[config.mk]
export PLATFORM = ihp-sg13g2
export DESIGN_NAME = id_ex_stage
export DESIGN_NICKNAME = d
export VERILOG_FILES = /design/src/rtl/mips_pkg.sv /design/src/rtl/fwd_mux.sv /design/src/rtl/id_ex_stage.sv
export SDC_FILE = /design/constraint.sdc
export NUM_CORES = 1
export LEC_CHECK = 0
export ABC_AREA = 1
export ABC_CLOCK_PERIOD_IN_PS = 1300
export BUFFER_PORTS_ARGS = -buffer_cell sg13g2_buf_2
export CELL_PAD_IN_SITES_DETAIL_PLACEMENT = 0
export CELL_PAD_IN_SITES_GLOBAL_PLACEMENT = 1
export CORE_MARGIN = 24
export CORE_UTILIZATION = 33
export DETAILED_ROUTE_END_ITERATION = 7
export PLACE_DENSITY = 0.83
export SYNTH_ARGS = -nofsm -noshare
export SYNTH_HDL_FRONTEND = slang
export SYNTH_SLANG_ARGS = --single-unit
[constraint.sdc]
create_clock -name clk -period 1.3 [get_ports clk]
set_input_delay 0 -clock clk [delete_from_list [all_inputs] [get_ports clk]]
set_output_delay 0 -clock clk [all_outputs]
set_load 0.01 [all_outputs]
[src/rtl/mips_pkg.sv]
// Shared widths, ALU operation codes and the ID/EX slot record for the MIPS pipeline.
package mips_pkg;

    localparam int unsigned DataW = 32;
    localparam int unsigned RegW  = 5;
    localparam int unsigned ImmW  = 16;
    localparam int unsigned OpW   = 4;

    typedef enum logic [OpW-1:0] {
        AluAnd = 4'b0000,
        AluOr  = 4'b0001,
        AluAdd = 4'b0010,
        AluXor = 4'b0011,
        AluSub = 4'b0110,
        AluSlt = 4'b0111,
        AluNor = 4'b1100
    } alu_op_e;

    typedef enum logic {
        StEmpty,
        StFull
    } slot_state_e;

    typedef struct packed {
        logic [DataW-1:0] rs_data;
        logic [DataW-1:0] rt_data;
        logic [ImmW-1:0]  imm;
        logic [RegW-1:0]  rs;
        logic [RegW-1:0]  rt;
        logic [RegW-1:0]  wr_reg;
        logic [OpW-1:0]   operation;
        logic             alu_src;
        logic             sign_ext;
        logic             reg_write;
        logic             mem_read;
        logic             mem_write;
    } id_ex_t;

    function automatic logic [DataW-1:0] extend_imm(input logic [ImmW-1:0] imm,
                                                    input logic            sign_ext);
        return sign_ext ? {{(DataW-ImmW){imm[ImmW-1]}}, imm} : {{(DataW-ImmW){1'b0}}, imm};
    endfunction

endpackage

[src/rtl/fwd_mux.sv]
// Operand forwarding select: MEM result beats WB result beats captured data; $0 never forwarded.
// Selection logic exists only when MIPS_FORWARD_EN is defined; otherwise data passes through.
module fwd_mux
    import mips_pkg::*;
(
    input  logic [RegW-1:0]  reg_num,
    input  logic [DataW-1:0] reg_data,
    input  logic             mem_reg_write,
    input  logic [RegW-1:0]  mem_wr_reg,
    input  logic [DataW-1:0] mem_result,
    input  logic             wb_reg_write,
    input  logic [RegW-1:0]  wb_wr_reg,
    input  logic [DataW-1:0] wb_result,
    output logic [DataW-1:0] fwd_data
);

`ifdef MIPS_FORWARD_EN
    always_comb begin
        fwd_data = reg_data;
        if (reg_num != '0) begin
            if (mem_reg_write && (mem_wr_reg == reg_num)) begin
                fwd_data = mem_result;
            end else if (wb_reg_write && (wb_wr_reg == reg_num)) begin
                fwd_data = wb_result;
            end
        end
    end
`else
    logic unused_fwd;
    assign unused_fwd = ^{reg_num, mem_reg_write, mem_wr_reg, mem_result,
                          wb_reg_write, wb_wr_reg, wb_result};
    assign fwd_data   = reg_data;
`endif

endmodule

[src/rtl/id_ex_stage.sv]
// ID/EX pipeline register: one-slot buffer with load-use stall, flush and operand forwarding.
// Define MIPS_FORWARD_EN to enable forwarding; without it every RAW hazard stalls instead.
module id_ex_stage
    import mips_pkg::*;
(
    input  logic             clk,
    input  logic             rst,
    input  logic             id_valid,
    output logic             id_ready,
    input  logic [DataW-1:0] id_rs_data,
    input  logic [DataW-1:0] id_rt_data,
    input  logic [ImmW-1:0]  id_imm,
    input  logic [RegW-1:0]  id_rs,
    input  logic [RegW-1:0]  id_rt,
    input  logic [RegW-1:0]  id_wr_reg,
    input  logic [OpW-1:0]   id_operation,
    input  logic             id_alu_src,
    input  logic             id_sign_ext,
    input  logic             id_reg_write,
    input  logic             id_mem_read,
    input  logic             id_mem_write,
    input  logic             mem_reg_write,
    input  logic [RegW-1:0]  mem_wr_reg,
    input  logic [DataW-1:0] mem_result,
    input  logic             wb_reg_write,
    input  logic [RegW-1:0]  wb_wr_reg,
    input  logic [DataW-1:0] wb_result,
    input  logic             flush,
    input  logic             ex_ready,
    output logic             ex_valid,
    output logic [DataW-1:0] SrcA,
    output logic [DataW-1:0] SrcB,
    output logic [OpW-1:0]   operation,
    output logic [RegW-1:0]  ex_wr_reg,
    output logic             ex_reg_write,
    output logic             ex_mem_read,
    output logic             ex_mem_write,
    output logic [DataW-1:0] ex_store_data,
    output logic             hazard_stall
);

    slot_state_e      state_q, state_d;
    id_ex_t           slot_q, slot_d;
    logic             transfer;
    logic             ex_hit;
    logic [DataW-1:0] rs_fwd, rt_fwd;

    assign ex_valid = (state_q == StFull);

    always_comb begin
        ex_hit = ex_valid && (slot_q.wr_reg != '0) &&
                 ((slot_q.wr_reg == id_rs) || (slot_q.wr_reg == id_rt));
`ifdef MIPS_FORWARD_EN
        hazard_stall = id_valid && ex_hit && slot_q.mem_read;
`else
        // No bypass: any pending write from EX or MEM to a source register must drain first.
        hazard_stall = id_valid &&
                       ((ex_hit && (slot_q.reg_write || slot_q.mem_read)) ||
                        (mem_reg_write && (mem_wr_reg != '0) &&
                         ((mem_wr_reg == id_rs) || (mem_wr_reg == id_rt))));
`endif
    end

    assign id_ready = (ex_ready || !ex_valid) && !hazard_stall;
    assign transfer = id_valid && id_ready;

    always_comb begin
        state_d = state_q;
        slot_d  = slot_q;
        if (flush) begin
            state_d = StEmpty;
        end else if (transfer) begin
            state_d          = StFull;
            slot_d.rs_data   = id_rs_data;
            slot_d.rt_data   = id_rt_data;
            slot_d.imm       = id_imm;
            slot_d.rs        = id_rs;
            slot_d.rt        = id_rt;
            slot_d.wr_reg    = id_wr_reg;
            slot_d.operation = id_operation;
            slot_d.alu_src   = id_alu_src;
            slot_d.sign_ext  = id_sign_ext;
            slot_d.reg_write = id_reg_write;
            slot_d.mem_read  = id_mem_read;
            slot_d.mem_write = id_mem_write;
        end else if (ex_ready) begin
            // Drained with nothing to replace it (includes the load-use bubble).
            state_d = StEmpty;
        end
    end

    always_ff @(posedge clk) begin
        if (rst) begin
            state_q <= StEmpty;
            slot_q  <= '0;
        end else begin
            state_q <= state_d;
            slot_q  <= slot_d;
        end
    end

    fwd_mux u_fwd_rs (
        .reg_num       (slot_q.rs),
        .reg_data      (slot_q.rs_data),
        .mem_reg_write (mem_reg_write),
        .mem_wr_reg    (mem_wr_reg),
        .mem_result    (mem_result),
        .wb_reg_write  (wb_reg_write),
        .wb_wr_reg     (wb_wr_reg),
        .wb_result     (wb_result),
        .fwd_data      (rs_fwd)
    );

    fwd_mux u_fwd_rt (
        .reg_num       (slot_q.rt),
        .reg_data      (slot_q.rt_data),
        .mem_reg_write (mem_reg_write),
        .mem_wr_reg    (mem_wr_reg),
        .mem_result    (mem_result),
        .wb_reg_write  (wb_reg_write),
        .wb_wr_reg     (wb_wr_reg),
        .wb_result     (wb_result),
        .fwd_data      (rt_fwd)
    );

    assign SrcA          = rs_fwd;
    assign SrcB          = slot_q.alu_src ? extend_imm(slot_q.imm, slot_q.sign_ext) : rt_fwd;
    assign ex_store_data = rt_fwd;
    assign operation     = slot_q.operation;
    assign ex_wr_reg     = slot_q.wr_reg;
    assign ex_reg_write  = ex_valid && slot_q.reg_write;
    assign ex_mem_read   = ex_valid && slot_q.mem_read;
    assign ex_mem_write  = ex_valid && slot_q.mem_write;

endmodule
==> results.ini, run 1 <==
[outcome]
outcome = complete, but fails checks
failed_checks = fanout limit, setup timing

[global_routing]
grt_overflow_total = 0
grt_pass1_vias = 6169
grt_max_degree = 17
antenna_found_initial = 0
grt_pass1_wl_um = 43900
track_usage_pct = 7.27

[critical_path]
reg2reg_from = ex_wr_reg[3]$_SDFFE_PP0P_
cp_max_fo = 6
critPathCaptureType = register
critPathLaunchType = register
ff2ff_path_depth = 12
criticalPathCategory = reg2reg
cp-endpoint = slot_q[90]$_SDFFE_PP0P_
ff2ff_setup_slack_ns = -0.08
critPathLaunch = ex_wr_reg[3]$_SDFFE_PP0P_
required_ns = 1.47
reg2reg_to = slot_q[90]$_SDFFE_PP0P_
cp.arrival_ns = 1.54

[logic_synthesis]
synthCells = 834
synth_area_leaders = dfrbpq_1 41%, nand2_1 8.0%, nand3_1 7.6%
syn_area_per_cell_um2 = 13.5
yosys_warnings = 1
netlist.top_cell.by_area = dfrbpq_1
syn_area_um2 = 11300
synth.yosys.seq_area_share_pct = 41.2
synth.distinct_cells = 24
ys_ff_latch = 95
synth_top_area_share_pct = 41.2

[cts]
root_buffer = buf_8
clkSlewWorstSetupHoldPaths_ns = 0.03
clockBufferDepth = 2
cts_buffers = 17
clk_latency_ns = 0.31
cts_tree = done
htree_levels = 4
cts_num_sinks = 95

[cells_and_area]
syn2layout_area_growth_pct = 47.8
largest_reg_flops = 85
diodes = 0
nets = 1433
layout-drive-gt1-share_pct = 34.4
most-common-layout-cells = 237 x buf_2, 135 x inv_1, 123 x nand2_1
final_area_um2 = 16700
final_common_cell = buf_2
fin_util_pct = 49.8

[placement]
dpl_worst_slack_ns = -0.0882
hpwl_um = 23300
port_buffers = 225
post_dp_cell_area_um2 = 13800
gp_congestion = 0.567

[sta]
timing.final.max_slew_violations = 0
finalCritPeriodShare_pct = 106
min_period_ns = 1.38
setup-tns-final_ns = -1.59
fin_ws_ns = -0.0752
worst_pin_slew_ns = 0.177
clock.fmax_mhz = 727
hold_violations = 0
drv_fanout = 1
final-setup-viol-count = 92
grt_setup_unrepaired = true
relSlewSlack_pct = 92.9
final.setup_skew_ns = 0.0145

[floorplan]
die-area_um2 = 54300
start_util_pct = 33.7
tap_cells = 0
core_um2 = 33500
io-pin-count = 296
num_rows = 48
die_y_um = 233
die_x_um = 233

[detailed_routing]
first_pass_iters = 4
detail-route-antenna-nets = 0
wl_metal3_um = 12800
wl_um = 30100
wl_metal4_um = 871
metal2_length_um = 16400
num_vias = 5910
wl_per_cell_um = 24.1
avgViaCountPerCell = 4.74
dr.first_iter.drc_count = 288
drc = 0

[pwr]
power.leakage_nw = 1190
p_total_mw = 8.64
power_density_nw_per_um2 = 517
peakVddDrop_uv = 18000

[hold_path]
hold_path.class = in2reg

[flow_run]
drv_cap = 0

==> report_power, final <==
group,internal (mW),switching [mW],total [mW]
Sequential,4.21,0.0698,4.28
Clock,1.84,0.898,2.74
Combinational,0.946,0.669,1.62
Total,7.00,1.64,8.64
==> worst min-delay path by stage <==
stage	from	endpoint	slack, ns	cells after the start
global route	id_rs_data[3]	slot_q[75]$_SDFFE_PP0P_	0.02	5
finish	id_rs_data[3]	slot_q[75]$_SDFFE_PP0P_	0.01	5
detailed placement	flush	ex_valid$_SDFFE_PP0P_	0.13	2
floorplan	flush	ex_valid$_SDFFE_PP0P_	0.06	1
CTS	id_rs_data[3]	slot_q[75]$_SDFFE_PP0P_	0.002	5
global placement	rst	ex_valid$_SDFFE_PP0P_	0.13	2
==> critical path, cell delays in order (launching register included) <==
cell and delay [ns]:
dfrbpq_2 0.20, buf_1 0.08, nor4_2 0.09, a22oi_1 0.10, nand2_2 0.06, nand2_2 0.05
nor3_2 0.14, nand2_2 0.08, buf_2 0.10, buf_16 0.09, buf_16 0.07, nand2b_1 0.05
nor2b_2 0.12
==> what timing repair did <==
item / 4_1_cts / 5_1_grt
hold endpoints to repair: 94 / 0
setup buffers: 5 / 6
endpoints found under the setup margin: 108 / 102
gates resized for setup: 27 / 33
pin swaps: 6 / 4
hold buffers: 95 / 0
==> per-layer routing <==
metal | share of wire [%] | vias to the layer above | GRT usage, %
Metal5 | 0 | - | 0
Metal4 | 2.9 | 0 | 0.440
Metal3 | 43 | 104 | 11.2
Metal2 | 55 | 2585 | 18.3
Metal1 | - | 3221 | -
==> kinds of logic after synthesis <==
family	after synthesis	share of synthesized area, %
other	1	0.0642
AND/OR/NAND/NOR	426	36.0
XOR/XNOR	20	2.57
AO/OA/AOI/OAI	35	2.83
buffers and inverters	257	17.4
flip-flops	95	41.2
==> through the flow <==
stage	hold WS, ns	std cells
3_3_place_gp	0.131	1125
5_1_grt	0.0174	1247
4_1_cts	0.00210	1243
3_5_place_dp	0.130	1125
6_report	0.00968	1247
2_1_floorplan	0.0579	928
==> synth_stat cells, drive strengths merged <==
| library cell | count |
|---|---|
| nand2 | 162 |
| inv | 134 |
| buf | 123 |
| dfrbpq | 95 |
| nand3 | 95 |
| nor2b | 95 |
| nand2b | 61 |
| o21ai | 32 |
| xnor2 | 14 |
| nor2 | 9 |
| xor2 | 6 |
| nor3 | 3 |
| a21oi | 2 |
| a22oi | 1 |
| nor4 | 1 |
| tiehi | 1 |
==> cell type report <==
| type | count | area, µm² |
|---|---|---|
| clock buffer | 17 | 749 |
| clock inverter | 1 | 5.44 |
| fill | 1952 | 16800 |
| inverter | 134 | 729 |
| multi-input combinational | 481 | 4740 |
| sequential | 95 | 4660 |
| tie | 95 | 689 |
| timing repair buffer | 424 | 5130 |
Note: power is estimated with default switching activity, not from simulation.
==> run 2: changes to the inputs <==
--- a/config.mk
+++ b/config.mk
@@ -13,7 +13,7 @@
 export CORE_MARGIN = 24
 export CORE_UTILIZATION = 33
 export DETAILED_ROUTE_END_ITERATION = 7
-export PLACE_DENSITY = 0.83
+export PLACE_DENSITY_LB_ADDON = 0.1
 export SYNTH_ARGS = -nofsm -noshare
 export SYNTH_HDL_FRONTEND = slang
 export SYNTH_SLANG_ARGS = --single-unit
==> run 2 against run 1 <==
The run still ends with fanout limit, setup timing unresolved. Register-to-register slack improved by 0.05 ns. Non-clock buffer count decreased by 2. Final cell count decreased by 0.16%. Die area unchanged. Count of clock-buffer cells in the layout unchanged. Combinational power about the same. Worst setup slack improved by 0.046 ns. Largest cell class unchanged. Largest power group unchanged.
==> results.ini, run 2 (synthesis results as in run 1) <==
[cells_and_area]
syn2layout_area_growth_pct = 49.2  ; was 47.8%
layout-drive-gt1-share_pct = 34.7  ; was 34.4%
fin_util_pct = 50.3  ; was 49.8%
finalNonFillerCells = 1245  ; was 1,247
most-common-layout-cells = 233 x buf_2, 135 x inv_1, 122 x nand2_1, 96 x dlygate4sd3_1  ; was 237 x buf_2, 135 x inv_1, 123 x nand2_1
largest_reg_flops = 85  ; unchanged
diodes = 0  ; unchanged
nets = 1431  ; was 1,433
final_common_cell = buf_2  ; unchanged

[hold_path]
hold_path.class = in2reg  ; unchanged

[floorplan]
die-area_um2 = 54300  ; unchanged
die_x_um = 233  ; unchanged
die_y_um = 233  ; unchanged
start_util_pct = 33.7  ; unchanged
core_um2 = 33500  ; unchanged
io-pin-count = 296  ; unchanged
tap_cells = 0  ; unchanged
num_rows = 48  ; unchanged

[global_routing]
grt_pass1_vias = 6341  ; was 6,169
track_usage_pct = 7.09  ; was 7.27%
grt_overflow_total = 0  ; unchanged
grt_pass1_wl_um = 43400  ; was 43,900 µm
antenna_found_initial = 0  ; unchanged
grt_max_degree = 17  ; unchanged

[pwr]
comb_power_share_pct = 18.8  ; was 18.7%
p_switching_mw = 1.62  ; was 1.64 mW
power_density_nw_per_um2 = 514  ; was 517 nW/µm²
power.leakage_nw = 1170  ; was 1190 nW
p_seq_share_pct = 49.4  ; was 49.5%
p_int_mw = 7.04  ; was 7.00 mW
swShare_pct = 18.8  ; was 19.0%
p_total_mw = 8.66  ; was 8.64 mW
peakVddDrop_uv = 9520  ; was 18,000 µV
clkPwrFrac_pct = 31.8  ; about the same

[detailed_routing]
wl_um = 28800  ; was 30,100 µm
drc = 0  ; unchanged
metal2_length_um = 15500  ; was 16,400 µm
wl_per_cell_um = 23.1  ; was 24.1 µm
first_pass_iters = 4  ; unchanged
detail-route-antenna-nets = 0  ; unchanged
wl_metal4_um = 215  ; was 871 µm
avgViaCountPerCell = 4.54  ; was 4.74
wl_metal3_um = 13100  ; was 12,800 µm
dr.first_iter.drc_count = 162  ; was 288
num_vias = 5652  ; was 5,910

[cts]
clockBufferDepth = 2  ; unchanged
clkSlewWorstSetupHoldPaths_ns = 0.03  ; about the same
cts_tree = done  ; unchanged
clk_latency_ns = 0.30  ; was 0.31 ns
cts_buffers = 17  ; unchanged
cts_num_sinks = 95  ; unchanged
root_buffer = buf_8  ; unchanged
htree_levels = 4  ; unchanged

[placement]
port_buffers = 225  ; unchanged
dp_cells = 1126  ; was 1,125
hpwl_um = 23000  ; was 23,300 µm
gp_congestion = 0.553  ; was 0.567

[sta]
relSlewSlack_pct = 88.4  ; was 92.9%
grt_setup_unrepaired = true  ; unchanged
whs_ns = 0.0460  ; was 0.00968 ns
hold_violations = 0  ; unchanged
finalCritPeriodShare_pct = 102  ; was 106%
setup-tns-final_ns = -0.154  ; was -1.59 ns
fin_ws_ns = -0.0295  ; was -0.0752 ns
min_period_ns = 1.33  ; was 1.38 ns
final-setup-viol-count = 27  ; was 92
timing.final.max_slew_violations = 0  ; unchanged
drv_fanout = 1  ; unchanged
worst_pin_slew_ns = 0.291  ; was 0.177 ns
clock.fmax_mhz = 752  ; was 727 MHz
final.setup_skew_ns = 0.00291  ; was 0.0145 ns

[critical_path]
cp.arrival_ns = 1.51  ; was 1.54 ns
required_ns = 1.48  ; was 1.47 ns
ff2ff_setup_slack_ns = -0.03  ; was -0.08 ns
critPathCaptureType = register  ; unchanged
cp_max_fo = 8  ; was 6
critPathLaunchType = register  ; unchanged
criticalPathCategory = reg2reg  ; unchanged

[outcome]
outcome = complete, but fails checks  ; unchanged
failed_checks = fanout limit, setup timing  ; unchanged

[flow_run]
drv_cap = 0  ; unchanged

[run 2: area by class of cell]
class                           count  area, µm²
Multi-Input combinational cell    481       4720
Sequential cell                    95       4660
Fill cell                        2019      16700
Tie cell                           95        689
Clock buffer                       17        749
Clock inverter                      1       5.44
Timing Repair Buffer              422       5300
Inverter                          134        729
[run 2: worst max-delay path: stages (launching register included)]
cell      delay (ns)
dfrbpq_2        0.21
xnor2_1         0.10
nand2_1         0.05
nor2_2          0.04
nand2_2         0.04
nand2_2         0.04
nand2_2         0.04
nand2_2         0.05
nor3_2          0.12
nand2_2         0.11
buf_8           0.11
buf_16          0.09
buf_4           0.09
nand2_2         0.03
nor2b_2         0.10
[run 2: per-layer routing]
layer / part of all wire (%) / GRT usage (%) / vias to the layer above
Metal1: - / - / 3222
Metal2: 54 / 17.4 / 2400
Metal3: 45 / 11.6 / 30
Metal4: 0.75 / 0 / 0
Metal5: 0 / 0 / -
[run 2: path summary, 6_finish.rpt]
| path | cells after the start | start | to |
|---|---|---|---|
| setup / recovery | 14 | ex_wr_reg[3]$_SDFFE_PP0P_ | slot_q[53]$_SDFFE_PP0P_ |
| hold / removal | 5 | ex_ready | ex_valid$_SDFFE_PP0P_ |
| hold reg to reg | 2 | slot_q[95]$_SDFFE_PP0P_ | slot_q[95]$_SDFFE_PP0P_ |
| setup reg to reg | 14 | ex_wr_reg[3]$_SDFFE_PP0P_ | slot_q[53]$_SDFFE_PP0P_ |
[run 2: what timing repair did]
action / in CTS / in global routing
hold buffers: 96 / 0
gates resized for setup: 30 / 44
setup endpoints to repair: 94 / 108
pin swaps: 4 / 10
setup buffers: 3 / 2
hold endpoints to repair: 95 / 0
[run 2: metrics by stage]
step	setup WS, ns	cell area (µm²)
after floorplan	0.0554	12000
after global placement	-0.0943	13800
after detailed placement	-0.141	13800
after CTS	-0.0407	16300
after global routing	-0.121	16900
final	-0.0295	16900
[run 2: power by group through the flow]
| stage | Combinational (mW) | Sequential (mW) | Clock, mW |
|---|---|---|---|
| after global placement | 1.31 | 4.31 | 0 |
| after floorplan | 0.888 | 4.28 | 0 |
| after global routing | 1.79 | 4.29 | 2.96 |
| after detailed placement | 1.31 | 4.31 | 0 |
| after CTS | 1.55 | 4.28 | 2.84 |
| final | 1.63 | 4.28 | 2.75 |
==> run 3: changes to the inputs <==
--- a/config.mk
+++ b/config.mk
@@ -14,6 +14,7 @@
 export CORE_UTILIZATION = 33
 export DETAILED_ROUTE_END_ITERATION = 7
 export PLACE_DENSITY_LB_ADDON = 0.1
+export REMOVE_ABC_BUFFERS = 1
 export SYNTH_ARGS = -nofsm -noshare
 export SYNTH_HDL_FRONTEND = slang
 export SYNTH_SLANG_ARGS = --single-unit
==> run 3 against run 2 <==
The run still ends with fanout limit, setup timing unresolved. Non-clock buffer count grew 1. Global-route usage shrank 0.15 points. Combinational power is essentially flat. Wire length shrank 1.1%. Critical endpoint is now slot_q[102]$_SDFFE_PP0P_. Final cell count is essentially flat.
==> results.ini, run 3 (synthesis results as in run 1) <==
[detailed_routing]
wl_um = 28500  ; was 28,800 µm
detail-route-antenna-nets = 0  ; unchanged
wl_per_cell_um = 22.9  ; was 23.1 µm
dr.first_iter.drc_count = 185  ; was 162
avgViaCountPerCell = 4.52  ; was 4.54
drc = 0  ; unchanged
num_vias = 5636  ; was 5,652
first_pass_iters = 4  ; unchanged

[sta]
worst_pin_slew_ns = 0.195  ; was 0.291 ns
final-setup-viol-count = 92  ; was 27
hold_violations = 0  ; unchanged
setup-tns-final_ns = -4.00  ; was -0.154 ns
drv_fanout = 1  ; unchanged
relSlewSlack_pct = 92.2  ; was 88.4%
min_period_ns = 1.37  ; was 1.33 ns
fin_ws_ns = -0.0664  ; was -0.0295 ns
final.setup_skew_ns = 0.00244  ; was 0.00291 ns
grt_setup_unrepaired = true  ; unchanged
timing.final.max_slew_violations = 0  ; unchanged
clock.fmax_mhz = 732  ; was 752 MHz
finalCritPeriodShare_pct = 105  ; was 102%

[global_routing]
grt_pass1_vias = 6296  ; was 6,341
grt_max_degree = 17  ; unchanged
track_usage_pct = 6.94  ; was 7.09%
antenna_found_initial = 0  ; unchanged
grt_overflow_total = 0  ; unchanged
grt_pass1_wl_um = 42600  ; was 43,400 µm

[cts]
cts_buffers = 17  ; unchanged
clk_latency_ns = 0.30  ; about the same
cts_tree = done  ; unchanged
root_buffer = buf_8  ; unchanged
clockBufferDepth = 2  ; unchanged
clkSlewWorstSetupHoldPaths_ns = 0.03  ; about the same
htree_levels = 4  ; unchanged
cts_num_sinks = 95  ; unchanged

[critical_path]
cp.arrival_ns = 1.55  ; was 1.51 ns
path_cells = xor2_1, nor2_1, nand2_1, nand2_2, nand2_2, nand2_2, nor3_2, nand2_2, buf_4, buf_8, buf_4, nand2b_2, nor2b_2  ; was xnor2_1, nand2_1, nor2_2, nand2_2, nand2_2, nand2_2, nand2_2, nor3_2, nand2_2, buf_8, buf_16, buf_4, nand2_2, nor2b_2
critPathCaptureType = register  ; unchanged
ff2ff_setup_slack_ns = -0.07  ; was -0.03 ns
cpPeakStageDelay_ns = 0.22  ; was 0.21 ns
cp_max_fo = 7  ; was 8
critPathLaunchType = register  ; unchanged
reg2reg_to = slot_q[102]$_SDFFE_PP0P_  ; was slot_q[53]$_SDFFE_PP0P_
ff2ff_path_depth = 13  ; was 14
required_ns = 1.48  ; about the same
crit_slowest_cell = dfrbpq_2  ; unchanged
cp_common_cell = nand2_2  ; unchanged
reg2reg_from = ex_wr_reg[4]$_SDFFE_PP0P_  ; was ex_wr_reg[3]$_SDFFE_PP0P_
criticalPathCategory = reg2reg  ; unchanged

[placement]
hpwl_um = 22900  ; was 23,000 µm
post_dp_cell_area_um2 = 13900  ; was 13,800 µm²
dp_cells = 1127  ; was 1,126
port_buffers = 225  ; unchanged
gp_congestion = 0.579  ; was 0.553
dpl_worst_slack_ns = -0.106  ; was -0.141 ns

[cells_and_area]
diodes = 0  ; unchanged
syn2layout_area_growth_pct = 48.9  ; was 49.2%
finalNonFillerCells = 1246  ; was 1,245
layout-drive-gt1-share_pct = 34.4  ; was 34.7%
most-common-layout-cells = 232 x buf_2, 135 x inv_1, 122 x nand2_1, 96 x dlygate4sd3_1  ; was 233 x buf_2, 135 x inv_1, 122 x nand2_1, 96 x dlygate4sd3_1
final_common_cell = buf_2  ; unchanged
final_area_um2 = 16800  ; was 16,900 µm²
largest_reg_flops = 85  ; unchanged
fillers = 2037  ; was 2,019
nets = 1432  ; was 1,431

[floorplan]
die_y_um = 233  ; unchanged
tap_cells = 0  ; unchanged
num_rows = 48  ; unchanged
die-area_um2 = 54300  ; unchanged
io-pin-count = 296  ; unchanged
die_x_um = 233  ; unchanged
core_um2 = 33500  ; unchanged
start_util_pct = 33.7  ; unchanged

[pwr]
peakVddDrop_uv = 9630  ; was 9520 µV
p_switching_mw = 1.61  ; was 1.62 mW
p_int_mw = 7.03  ; was 7.04 mW
p_total_mw = 8.64  ; was 8.66 mW
p_seq_share_pct = 49.6  ; was 49.4%
swShare_pct = 18.6  ; was 18.8%
power_density_nw_per_um2 = 514  ; about the same
clkPwrFrac_pct = 31.6  ; was 31.8%
comb_power_share_pct = 18.8  ; about the same
power.leakage_nw = 1170  ; about the same

[hold_path]
hold_path.class = in2reg  ; unchanged
hold-path-cell-count = 5  ; unchanged
min_to = slot_q[61]$_SDFFE_PP0P_  ; was ex_valid$_SDFFE_PP0P_
hold_start = id_rt_data[21]  ; was ex_ready

[flow_run]
drv_cap = 0  ; unchanged

[outcome]
outcome = complete, but fails checks  ; unchanged
failed_checks = fanout limit, setup timing  ; unchanged

-- run 3: timing repair --
action	CTS	global route
hold buffers	96	0
hold endpoints to repair	94	0
resized for setup	30	22
setup endpoints to repair	106	98
pin swaps	2	1
gates cloned	0	0
setup buffers	1	4
-- run 3: worst max-delay path by stage --
stage	startpoint	end	slack, ns	cells past startpoint
final	ex_wr_reg[4]$_SDFFE_PP0P_	slot_q[102]$_SDFFE_PP0P_	-0.07	13
after CTS	ex_wr_reg[1]$_SDFFE_PP0P_	slot_q[87]$_SDFFE_PP0P_	-0.09	12
after global routing	ex_wr_reg[3]$_SDFFE_PP0P_	slot_q[88]$_SDFFE_PP0P_	-0.20	12
after detailed placement	ex_wr_reg[4]$_SDFFE_PP0P_	ex_wr_reg[1]$_SDFFE_PP0P_	-0.11	10
after floorplan	ex_wr_reg[2]$_SDFFE_PP0P_	ex_wr_reg[4]$_SDFFE_PP0P_	-2.75	10
after global placement	ex_wr_reg[1]$_SDFFE_PP0P_	ex_wr_reg[1]$_SDFFE_PP0P_	-0.1	12
-- run 3: per-layer routing --
| layer | part of all wire, % | routed length (µm) | track usage, % |
|---|---|---|---|
| Metal2 | 53 | 15100 | 16.5 |
| Metal4 | 0.21 | 59 | 0 |
| Metal5 | 0 | 0 | 0 |
| Metal3 | 47 | 13300 | 11.8 |
-- run 3: per-stage QoR --
stage	hold slack, ns	util, %
5_1_grt	0.0307	50.2
2_1_floorplan	0.0579	-
6_report	0.0246	50.2
3_3_place_gp	0.142	41.5
4_1_cts	0.00683	49.4
3_5_place_dp	0.140	41.5
-- run 3: layout make-up --
cell class / count / area (µm²) / share of cell area [%]
inverters: 134 / 729 / 4.33
multi-input cells: 481 / 4710 / 28.0
repair buffers: 423 / 5280 / 31.4
clock inverters: 1 / 5.44 / 0.0323
flip-flops and latches: 95 / 4660 / 27.7
clock buffers: 17 / 749 / 4.45
tie cells: 95 / 689 / 4.10
-- run 3: power by group through the flow --
stage,Combinational (mW),Sequential [mW],Clock (mW)
5_1_grt,1.78,4.30,2.93
3_5_place_dp,1.34,4.32,0
6_report,1.63,4.28,2.73
4_1_cts,1.59,4.29,2.81
2_1_floorplan,0.734,4.34,0
3_3_place_gp,1.34,4.31,0
-- run 3: worst max-delay path, delay by kind of cell (launching register included) --
family / cells / cell delay, ns
AND/OR/NAND/NOR: 9 / 0.62
buffers and inverters: 3 / 0.30
flip-flops: 1 / 0.22
XOR/XNOR: 1 / 0.12
